## config.mk

```make
export PLATFORM = ihp-sg13g2
export DESIGN_NAME = regfile
export DESIGN_NICKNAME = d
export VERILOG_FILES = /design/src/rtl/regfile_pkg.sv /design/src/rtl/reg_ld.sv /design/src/rtl/regfile.sv
export SDC_FILE = /design/constraint.sdc
export NUM_CORES = 1
export LEC_CHECK = 0
export BUFFER_PORTS_ARGS = -buffer_cell sg13g2_buf_2
export CAP_MARGIN = 20
export CORE_MARGIN = 20
export CORE_UTILIZATION = 40
export DETAILED_ROUTE_END_ITERATION = 8
export GPL_ROUTABILITY_DRIVEN = 0
export PLACE_DENSITY = 0.53
export SLEW_MARGIN = 20
export SYNTH_ARGS = -nofsm -noshare
export SYNTH_HDL_FRONTEND = slang
export SYNTH_SLANG_ARGS = --single-unit
```

## constraint.sdc

```tcl
create_clock -name clk -period 0.9 [get_ports clk]
set_input_delay 0.045 -clock clk [delete_from_list [all_inputs] [get_ports clk]]
set_output_delay 0.045 -clock clk [all_outputs]
set_load 0.02 [all_outputs]
```

## src/rtl/regfile_pkg.sv

```systemverilog
// Shared register-file types and sizing for the datapath.
// Exports DATA_W, ADDR_W, NUM_REGS, word_t and regnum_t.
package regfile_pkg;

  localparam int DATA_W   = 16;
  localparam int ADDR_W   = 3;
  localparam int NUM_REGS = 8;

  typedef logic [DATA_W-1:0] word_t;
  typedef logic [ADDR_W-1:0] regnum_t;

endpackage

```

## src/rtl/reg_ld.sv

```systemverilog
// reg_ld: one load-enabled register with synchronous active-low clear.
// Ports: clk, rst_n (sync, active-low), ld_i (load), d_i (data), q_o (stored).
module reg_ld #(
  parameter int W = 16
) (
  input  logic         clk,
  input  logic         rst_n,
  input  logic         ld_i,
  input  logic [W-1:0] d_i,
  output logic [W-1:0] q_o
);

  logic [W-1:0] val_q;
  logic [W-1:0] val_d;

  always_comb begin
    val_d = val_q;
    if (ld_i) val_d = d_i;
  end

  // Clear wins over load in the same cycle.
  always_ff @(posedge clk) begin
    if (!rst_n) val_q <= '0;
    else        val_q <= val_d;
  end

  assign q_o = val_q;

endmodule

```

## src/rtl/regfile.sv

```systemverilog
// regfile: NUM_REGS x DATA_W register file, one sync write and one comb read port.
// Ports: clk, rst_n (sync, active-low), data_in, writenum, write, readnum, data_out.
// Option: define REGFILE_BYPASS_EN to forward data_in to data_out when
// a write targets the register being read in the same cycle.
module regfile
  import regfile_pkg::*;
#(
  parameter int DATA_W   = regfile_pkg::DATA_W,
  parameter int ADDR_W   = regfile_pkg::ADDR_W,
  parameter int NUM_REGS = regfile_pkg::NUM_REGS
) (
  input  logic              clk,
  input  logic              rst_n,
  input  logic [DATA_W-1:0] data_in,
  input  logic [ADDR_W-1:0] writenum,
  input  logic              write,
  input  logic [ADDR_W-1:0] readnum,
  output logic [DATA_W-1:0] data_out
);

  if (NUM_REGS != (1 << ADDR_W)) begin : g_bad_cfg
    $error("regfile: NUM_REGS must equal 2**ADDR_W");
  end

  logic [NUM_REGS-1:0] ld_en;
  logic [DATA_W-1:0]   regs [NUM_REGS];
  logic [DATA_W-1:0]   rd_word;

  // One-hot decode of writenum, gated by write.
  always_comb begin
    ld_en = '0;
    for (int i = 0; i < NUM_REGS; i++) begin
      ld_en[i] = write && (writenum == ADDR_W'(i));
    end
  end

  for (genvar g = 0; g < NUM_REGS; g++) begin : g_reg
    reg_ld #(
      .W(DATA_W)
    ) u_reg (
      .clk  (clk),
      .rst_n(rst_n),
      .ld_i (ld_en[g]),
      .d_i  (data_in),
      .q_o  (regs[g])
    );
  end

  assign rd_word = regs[readnum];

`ifdef REGFILE_BYPASS_EN
  // Write-through forwarding; suppressed while reset is asserted.
  logic byp;
  assign byp = rst_n && write && (writenum == readnum);
  assign data_out = byp ? data_in : rd_word;
`else
  assign data_out = rd_word;
`endif

endmodule

```

==> results of run 1 <==
==> layout make-up <==
cell class | instances | area, um^2 | area share
repair buffers | 210 | 2750 | 0.165
inverters | 1 | 5.44 | 0.000328
multi-input cells | 445 | 5110 | 0.308
tie cells | 128 | 929 | 0.0560
clock buffers | 49 | 1500 | 0.0906
flip-flops and latches | 128 | 6310 | 0.380
==> layout by cell type, fill, tap and decap left out <==
master	Yosys	final
buf_16	5	16
dfrbpq_2	0	22
and2_1	2	2
mux2_2	0	4
tiehi	1	128
or2_1	1	1
buf_8	53	84
o21ai_1	112	112
nand2b_1	3	3
dfrbpq_1	128	106
dlygate4sd3_1	0	16
nand4_1	1	1
buf_2	8	54
buf_4	17	20
mux4_1	32	32
nand2_2	2	2
nor2_2	1	1
inv_1	1	1
nand2_1	16	16
buf_1	15	69
nor2b_2	3	3
mux2_1	16	12
nand3_1	128	128
a21oi_1	128	128
==> worst paths after layout <==
| kind | from | to | cells after the start |
|---|---|---|---|
| max | g_reg[7].u_reg.q_o[4] | data_out[4] | 3 |
| min reg2reg | g_reg[7].u_reg.q_o[15] | g_reg[7].u_reg.q_o[15] | 2 |
| min | rst_n | g_reg[3].u_reg.q_o[15] | 5 |
| max reg2reg | g_reg[3].u_reg.q_o[11] | g_reg[3].u_reg.q_o[11] | 4 |
==> timing repair <==
action | CTS | global route
endpoints found under the hold margin | 128 | 0
setup endpoints to repair | 16 | 16
setup buffers | 17 | 5
hold buffers | 16 | 0
gates resized for setup | 17 | 23
pin swaps | 0 | 0
==> power breakdown <==
part | switching, uW | internal [uW] | total, uW
clock | 2160 | 5260 | 7420
combinational | 641 | 587 | 1230
sequential | 40.6 | 7870 | 7910
==> logic make-up after synthesis <==
| kind of cell | synth area share |
|---|---|
| other | 0.000546 |
| muxes | 0.114 |
| DFF | 0.472 |
| and+or+nand+nor | 0.106 |
| AOI/OAI and AO/OA | 0.164 |
| buffers and inverters | 0.144 |
==> per-layer routing <==
metal | vias up | part of all wire
Metal1 | 3036 | -
Metal3 | 162 | 0.45
Metal5 | - | 0.00018
Metal4 | 4 | 0.034
Metal2 | 2804 | 0.52
==> metrics by stage <==
stage,cells,worst slack [ns],power [uW]
2_1_floorplan,800,0.241,8860
3_3_place_gp,873,-0.00974,9080
3_5_place_dp,874,-0.0989,9090
4_1_cts,956,-0.194,16600
5_1_grt,961,-0.232,17000
6_report,961,-0.162,16600
==> cells in the mapped netlist <==
cell	instances	share of area
buf_8	53	0.094
nand2b_1	3	0.0020
tiehi	1	0.00055
mux4_1	32	0.092
a21oi_1	128	0.087
or2_1	1	0.00068
inv_1	1	0.00041
nand3_1	128	0.087
o21ai_1	112	0.076
nand2_2	2	0.0016
nand4_1	1	0.00082
buf_16	5	0.017
nand2_1	16	0.0087
mux2_1	16	0.022
nor2_2	1	0.00082
buf_4	17	0.019
buf_1	15	0.0082
nor2b_2	3	0.0029
buf_2	8	0.0055
and2_1	2	0.0014
dfrbpq_1	128	0.47
==> worst max-delay path, cell delays in order (launching register included) <==
cell and delay (ns):
dfrbpq_1 0.17, mux4_1 0.24, mux2_1 0.15, buf_8 0.09
==> run_results.csv, run 1 <==
group,metric,value,unit
status,outcome,"complete, but fails checks",
status,violations,"fanout limit, setup timing",
power_and_ir_drop,leakagePower,1.11,uW
timing,setup_ws,-0.162,ns
synthesis,ys_warn_count,1,
timing,max_freq,941,MHz
hold_path,hold_class,"in2reg",
synthesis,netlist_area,0.0133,mm^2
clock_tree,cts_max_path_buffers,3,
die,tapCellCount,0,
power_and_ir_drop,vdd_drop_max,13.6,mV
setup_path,arrival,1.02,ns
clock_tree,clk_pin_slew_worst_paths,0.02,ns
setup_path,cp.required,0.85,ns
routing,drt_iter0_drc,319,
routing,viasPerCell,6.25,
timing,timing.final.crit_period,1.06,ns
setup_path,end_kind,"primary output",
synthesis,synth_sequential_area_ratio,0.472,
timing,relSlewSlack,0.922,
grt,grt_pass1_wl,43700,um
grt,first_global_vias,6182,
finish,final_core_util,0.514,
synthesis,syn_inst,673,
routing,ant_nets,0,
synthesis,synth-seq-cells,128,
finish,drive_gt1_frac,0.214,
routing,metal4_wirelength,974,um
power_and_ir_drop,power_density,997,mW/mm^2
grt,grt_usage,0.0780,
finish,num-nets-final,988,
die,start_util,0.411,
timing,worstMarginPinSlew,0.196,ns
place,dp_hpwl,21000,um
grt,grt_max_degree,17,
timing,rsz0062_at_grt,"true",
routing,wl_metal3,12800,um
synthesis,syn_avg_cell_area,19.7,um^2
place,postPlaceCellArea,0.0144,mm^2
clock_tree,cts_sinks,128,
routing,wl,28600,um
run,drv_cap,0,
finish,n_fill_cell,1796,
grt,antenna_found_initial,0,
die,core,0.0323,mm^2
timing,finalSetupViolCount,16,
setup_path,criticalPathCategory,"reg2out",
finish,largest_reg_flops,128,
timing,timing.hold.ws,0.0245,ns
grt,grt.busiest_layer,"Metal2",
timing,maxSlewViolCount,0,
grt,metal4_usage,0.00323,
die,die_h,222,um
setup_path,cp_max_fo,2,
timing,post-route-period-util,1.18,
routing,firstDrtPassIters,4,
clock_tree,insertion_delay,0.37,ns
die,die_x,222,um
clock_tree,numCtsBuffers,49,
clock_tree,htreeDepth,5,
setup_path,critPathLaunchType,"register",
die,rows,47,
grt,use_metal2,0.187,
grt,grt-ovfl-total,0,
die,die_area,0.0494,mm^2
routing,via_count,6006,
clock_tree,clockRootBuffer,"buf_8",
timing,tns,-2.15,ns
die,io_pins,41,
routing,wl_metal2,14800,um
setup_path,reg2reg_slack,0.32,ns
finish,antenna_cells,0,
timing,finalClockSkew,0,ns
finish,final_cell_area,0.0166,mm^2
timing,finalHoldViolations,0,
synthesis,synth_cell_types,21,
grt,use_metal3,0.128,
timing,drv_fanout,1,
finish,areaGrowthSynthToFinish,24.9,%
clock_tree,cts_tree,"built",
routing,drc,0,
place,port_buffers,40,
routing,avgRoutedWirePerCell,29.7,um
Note: power is estimated with default switching activity, not from simulation.
==> run 2: changes to the inputs <==
Settings changed: HOLD_SLACK_MARGIN from default to 0.1.
==> run 2 against run 1 <==
The flow still finishes with violations (fanout limit, setup timing). Total power is 0.18% higher. Combinational power hardly changed. Global-route usage grew 0.055 points. Wire length increased by 0.73%. Sequential share of layout area down 0.42 points. Flip-flop and latch count stayed put. Critical path type unchanged. Setup slack got worse by 0.0033 ns. Worst hold slack gained 0.10 ns. Die area did not move. Clock power about the same.
==> run_results.csv, run 2 (synthesis results as in run 1) <==
group,metric,value,unit
status,outcome,"complete, but fails checks",
status,violations,"fanout limit, setup timing",
timing,post-route-period-util,1.18,
setup_path,criticalPathCategory,"reg2out",
timing,timing.final.crit_period,1.07,ns
finish,finalNonFillerCells,970,
finish,num-nets-final,997,
finish,largest_reg_flops,128,
die,rows,47,
finish,n_fill_cell,1784,
finish,multi_input_area,0.00511,mm^2
setup_path,crit_path_max_incr_delay,0.24,ns
grt,grt-ovfl-total,0,
die,io_pins,41,
clock_tree,insertion_delay,0.37,ns
setup_path,cp_top_family,"multiplexers",
clock_tree,numCtsBuffers,49,
timing,drv_fanout,1,
setup_path,path_cells,"mux4_1, mux2_1, buf_8",
routing,wl,28800,um
die,die_h,222,um
clock_tree,clk_pin_slew_worst_paths,0.02,ns
timing,worstMarginPinSlew,0.198,ns
die,core,0.0323,mm^2
die,die_area,0.0494,mm^2
timing,rsz0062_at_grt,"true",
grt,grt_pass1_wl,44000,um
clock_tree,cts_tree,"built",
routing,via_count,6007,
timing,max_freq,938,MHz
grt,grt_max_degree,17,
timing,maxSlewViolCount,0,
finish,antenna_cells,0,
setup_path,end_kind,"primary output",
die,start_util,0.411,
die,tapCellCount,0,
power_and_ir_drop,vdd_drop_max,9.66,mV
setup_path,critPathSlowestCell,"mux4_1",
run,drv_cap,0,
setup_path,arrival,1.02,ns
finish,regArea,0.00631,mm^2
timing,finalSetupViolCount,17,
power_and_ir_drop,power_density,988,mW/mm^2
place,dp.cells,874,
clock_tree,clockRootBuffer,"buf_8",
finish,areaGrowthSynthToFinish,26.4,%
routing,ant_nets,0,
grt,first_global_vias,6231,
routing,drc,0,
timing,relSlewSlack,0.921,
timing,finalHoldViolations,0,
place,dp_hpwl,21000,um
routing,viasPerCell,6.19,
clock_tree,htreeDepth,5,
finish,final_cell_mix,"nand3_1 (128), a21oi_1 (128), tiehi (128)",
power_and_ir_drop,leakagePower,1.10,uW
hold_path,hold_class,"in2reg",
routing,avgRoutedWirePerCell,29.7,um
die,die_x,222,um
clock_tree,cts_max_path_buffers,3,
place,port_buffers,40,
setup_path,cp_max_fo,2,
routing,firstDrtPassIters,4,
finish,drive_gt1_frac,0.216,
place,dp_slack,-0.0989,ns
timing,setup_ws,-0.166,ns
setup_path,timing.critical_path.buf_inv,1,
grt,antenna_found_initial,0,
grt,grt_usage,0.0785,
routing,drt_iter0_drc,377,
setup_path,critPathLaunchType,"register",
clock_tree,cts_sinks,128,
setup_path,cp.required,0.85,ns
timing,finalClockSkew,0,ns
-- run 2: cell count changes in the layout (fill, tap and decap cells not counted) --
| cell | before | now |
|---|---|---|
| and2_1 | 2 | 1 |
| buf_8 | 84 | 86 |
| buf_2 | 54 | 53 |
| dfrbpq_1 | 106 | 105 |
| buf_1 | 69 | 67 |
| buf_4 | 20 | 21 |
| and2_2 | 0 | 1 |
| dlygate4sd3_1 | 16 | 25 |
| dfrbpq_2 | 22 | 23 |
-- run 2: repair_timing --
action,4_1_cts,5_1_grt
hold buffers,24,2
setup buffers,17,5
gates resized for setup,17,32
hold endpoints to repair,128,14
gates cloned,0,0
setup endpoints to repair,16,65
-- run 2: metrics by stage --
step           hold WS [ns]   util  setup TNS, ns  total power [uW]  instance area, um^2
2_1_floorplan         0.226      -              0              8860                14200
3_3_place_gp          0.280  0.446       -0.00974              9080                14400
3_5_place_dp          0.282  0.447         -0.554              9090                14400
4_1_cts               0.101  0.514          -2.73             16600                16600
5_1_grt               0.122  0.520          -3.32             17000                16800
6_report              0.128  0.520          -2.29             16600                16800
-- run 2: final cells by class --
type / count / share of cell area
tie: 128 / 0.0553
multi-input combinational: 445 / 0.304
inverter: 1 / 0.000324
timing repair buffer: 219 / 0.175
clock buffer: 49 / 0.0896
sequential: 128 / 0.376
-- run 2: final timing paths --
path                                               end  cells after the start                    from  slack (ns)
worst max register to register  g_reg[3].u_reg.q_o[11]                      4  g_reg[3].u_reg.q_o[11]        0.32
worst min register to register  g_reg[7].u_reg.q_o[15]                      2  g_reg[7].u_reg.q_o[15]        0.30
worst max-delay path                       data_out[4]                      3   g_reg[7].u_reg.q_o[4]       -0.17
worst min-delay path             g_reg[6].u_reg.q_o[0]                      5             writenum[1]        0.13
-- run 2: where the power goes --
part	total [uW]	internal, uW	switching (uW)
clock	7410	5260	2150
combinational	1260	615	648
sequential	7910	7870	40.3
-- run 2: worst register-to-register path: stages, from the launching register on --
cell and delay [ns]:
dfrbpq_1 0.18, buf_1 0.07, buf_1 0.07, o21ai_1 0.05, a21oi_1 0.08
-- run 2: metal layers --
| metal | vias up | wire (um) | global-route usage |
|---|---|---|---|
| Metal1 | 3053 | - | - |
| Metal2 | 2785 | 14900 | 0.188 |
| Metal3 | 167 | 12900 | 0.129 |
| Metal4 | 2 | 988 | 0.00323 |
| Metal5 | - | 2 | 0 |
==> run 3: changes to the inputs <==
Settings changed: ABC_AREA from default to 1.
==> run 3 against run 2 <==
The run still ends with fanout limit, setup timing unresolved. Via count increased by 10%. Wire length increased by 1.1%. Clock power about the same. Area after synthesis shrank 0.46%. Setup slack better by 0.045 ns. Clock skew did not move. Register-to-register slack worse by 0.42 ns.
==> run_results.csv, run 3 <==
group,metric,value,unit
power_and_ir_drop,power_density,937,mW/mm^2
timing,maxSlewViolCount,0,
finish,finalNonFillerCells,1316,
die,io_pins,41,
die,die_h,222,um
finish,final_core_util,0.561,
clock_tree,numCtsBuffers,49,
finish,final_cell_mix,"nor2_1 (164), nand2_1 (128), o21ai_1 (128), tiehi (128), dfrbpq_1 (103)",
synthesis,synthTopCellsByArea,"dfrbpq_1 (47%), nand2_1 (11%), nor2_1 (9.8%)",
setup_path,end_kind,"primary output",
power_and_ir_drop,power_frac_clock,0.439,
finish,areaGrowthSynthToFinish,36.6,%
setup_path,path_cells,"inv_1, nand2_1, nand3_1, nand2_2, nand2_1, nand2_2, buf_8",
finish,drive_gt1_frac,0.259,
synthesis,ys_warn_count,1,
synthesis,syn_avg_cell_area,13.4,um^2
grt,grt-ovfl-total,0,
place,port_buffers,40,
clock_tree,cts_tree,"built",
synthesis,synth_flop_cell,"dfrbpq_1",
synthesis,synth_most_common_cell,"nand2_1",
place,dp.cells,1194,
timing,finalSetupViolCount,18,
timing,rsz0062_at_grt,"true",
grt,grt_usage,0.0808,
die,tapCellCount,0,
status,violations,"fanout limit, setup timing",
status,outcome,"complete, but fails checks",
power_and_ir_drop,vdd_drop_max,10.9,mV
synthesis,synth-compound-area-share,0.110,
finish,antenna_cells,0,
die,die_area,0.0492,mm^2
timing,drv_fanout,1,
setup_path,critPathLaunchType,"register",
timing,max_freq,980,MHz
setup_path,cp_top_family,"simple AND/OR/NAND/NOR gates",
clock_tree,insertion_delay,0.37,ns
clock_tree,clockRootBuffer,"buf_8",
die,core,0.0322,mm^2
power_and_ir_drop,netSwitchingPower,3040,uW
synthesis,ys_top_cells_by_count,"nand2_1 (199), nor2_1 (179), dfrbpq_1 (128), o21ai_1 (128), inv_1 (117)",
clock_tree,cts_max_path_buffers,3,
finish,largest_reg_flops,128,
die,rows,47,
synthesis,synth_mux_area_frac,0,
power_and_ir_drop,combPwrFrac,0.087,
setup_path,arrival,0.98,ns
hold_path,hold_class,"in2reg",
clock_tree,cts_sinks,128,
timing,setup_ws,-0.121,ns
clock_tree,htreeDepth,5,
synthesis,syn_inst,985,
power_and_ir_drop,leakagePower,1.00,uW
setup_path,r2r_start,"g_reg[3].u_reg.q_o[6]",
synthesis,synthXorXnorAreaFrac,0,
grt,antenna_found_initial,0,
routing,drt_iter0_drc,221,
routing,avgRoutedWirePerCell,22.1,um
synthesis,synth_comb_area_leader,"simple AND/OR/NAND/NOR gates",
timing,finalClockSkew,0,ns
setup_path,timing.critical_path.buf_inv,2,
setup_path,crit_path_max_incr_delay,0.18,ns
setup_path,criticalPathCategory,"reg2out",
grt,first_global_vias,6734,
timing,finalHoldViolations,0,
place,dp_hpwl,21500,um
synthesis,synth-seq-cells,128,
grt,grt_max_degree,17,
routing,ant_nets,0,
grt,grt_pass1_wl,44600,um
clock_tree,clk_pin_slew_worst_paths,0.02,ns
die,start_util,0.410,
routing,viasPerCell,5.02,
timing,post-route-period-util,1.13,
power_and_ir_drop,power.internal,13900,uW
routing,wl,29100,um
power_and_ir_drop,seqPwrFrac,0.474,
timing,timing.final.crit_period,1.02,ns
synthesis,synth_sequential_area_ratio,0.474,
run,drv_cap,0,
synthesis,synth_cell_types,20,
setup_path,critPathSlowestCell,"dfrbpq_1",
routing,firstDrtPassIters,6,
finish,num-nets-final,1343,
finish,final_cell_area,0.0181,mm^2
synthesis,synth_area_leader_cell,"dfrbpq_1",
power_and_ir_drop,total_power,16900,uW
setup_path,cp_max_fo,2,
setup_path,cp.required,0.85,ns
hold_path,min_from,"write",
setup_path,startpoint,"g_reg[5].u_reg.q_o[15]",
timing,relSlewSlack,0.923,
synthesis,synth-simple-area-share,0.295,
routing,drc,0,
place,postPlaceCellArea,0.0152,mm^2
die,die_x,222,um
timing,worstMarginPinSlew,0.194,ns
synthesis,netlist_area,0.0132,mm^2
finish,final_common_cell,"nor2_1",
power_and_ir_drop,switching_share,0.180,
routing,via_count,6611,
synthesis,netlist.area_leader.share,0.474,
run 3: cell types whose count changed after synthesis, sizes merged, moves of 2 or more:
cell,delta
nand2,+198
nor2,+180
inv,+123
a21oi,-96
nand3,-80
mux4,-32
nor2b,+29
buf,-20
mux2,-16
o21ai,+16
nand2b,+13
and2,-2
run 3: worst register-to-register path: stages (launching register included):
cell and delay [ns]:
dfrbpq_2 0.18, buf_1 0.06, buf_1 0.06, buf_1 0.06, buf_1 0.07, buf_1 0.07
buf_1 0.06, buf_1 0.06, buf_1 0.06, buf_1 0.06, o21ai_1 0.10, nor2b_2 0.04
run 3: cell type report:
class,count,area [um^2]
inverter,124,735
fill,1896,14200
tie,128,929
timing repair buffer,233,2910
clock buffer,49,1500
sequential,128,6320
multi-input combinational,654,5680
run 3: power by group through the flow:
stage	clock (uW)	sequential, uW	combinational (uW)
floorplan	0	8050	777
global placement	0	8060	1200
detailed placement	0	8070	1210
CTS	7520	8010	1380
global route	7820	8030	1630
finish	7440	8020	1470
run 3: worst paths after layout:
kind | end | slack (ns) | depth (start not counted)
setup / recovery | data_out[15] | -0.12 | 7
hold / removal | g_reg[3].u_reg.q_o[12] | 0.12 | 6
setup reg to reg | g_reg[3].u_reg.q_o[6] | -0.10 | 11
hold reg to reg | g_reg[0].u_reg.q_o[13] | 0.29 | 2
run 3: repair_timing:
item / 4_1_cts / 5_1_grt
resized for setup: 62 / 86
hold endpoints to repair: 128 / 0
hold buffers: 24 / 0
setup buffers: 26 / 23
pin swaps: 49 / 48
endpoints found under the setup margin: 16 / 33
run 3: stage by stage:
stage | hold slack, ns | setup TNS (ns) | setup WS (ns)
CTS | 0.107 | -2.03 | -0.151
detailed placement | 0.282 | -0.0909 | -0.0241
global placement | 0.280 | -0.0739 | -0.0259
finish | 0.124 | -1.65 | -0.121
floorplan | 0.245 | 0 | 0.215
global route | 0.134 | -3.10 | -0.189
run 3: kinds of logic after synthesis:
family,Yosys count
simple gates,494
compound gates,160
flops,128
buf+inv,202
other cells,1
run 3: per-layer routing:
layer   up-vias  GRT usage  wire length (um)
Metal5        -          0                 0
Metal1     3656          -                 -
Metal2     2866      0.197             15500
Metal3       89      0.133             13100
Metal4        0          0               500
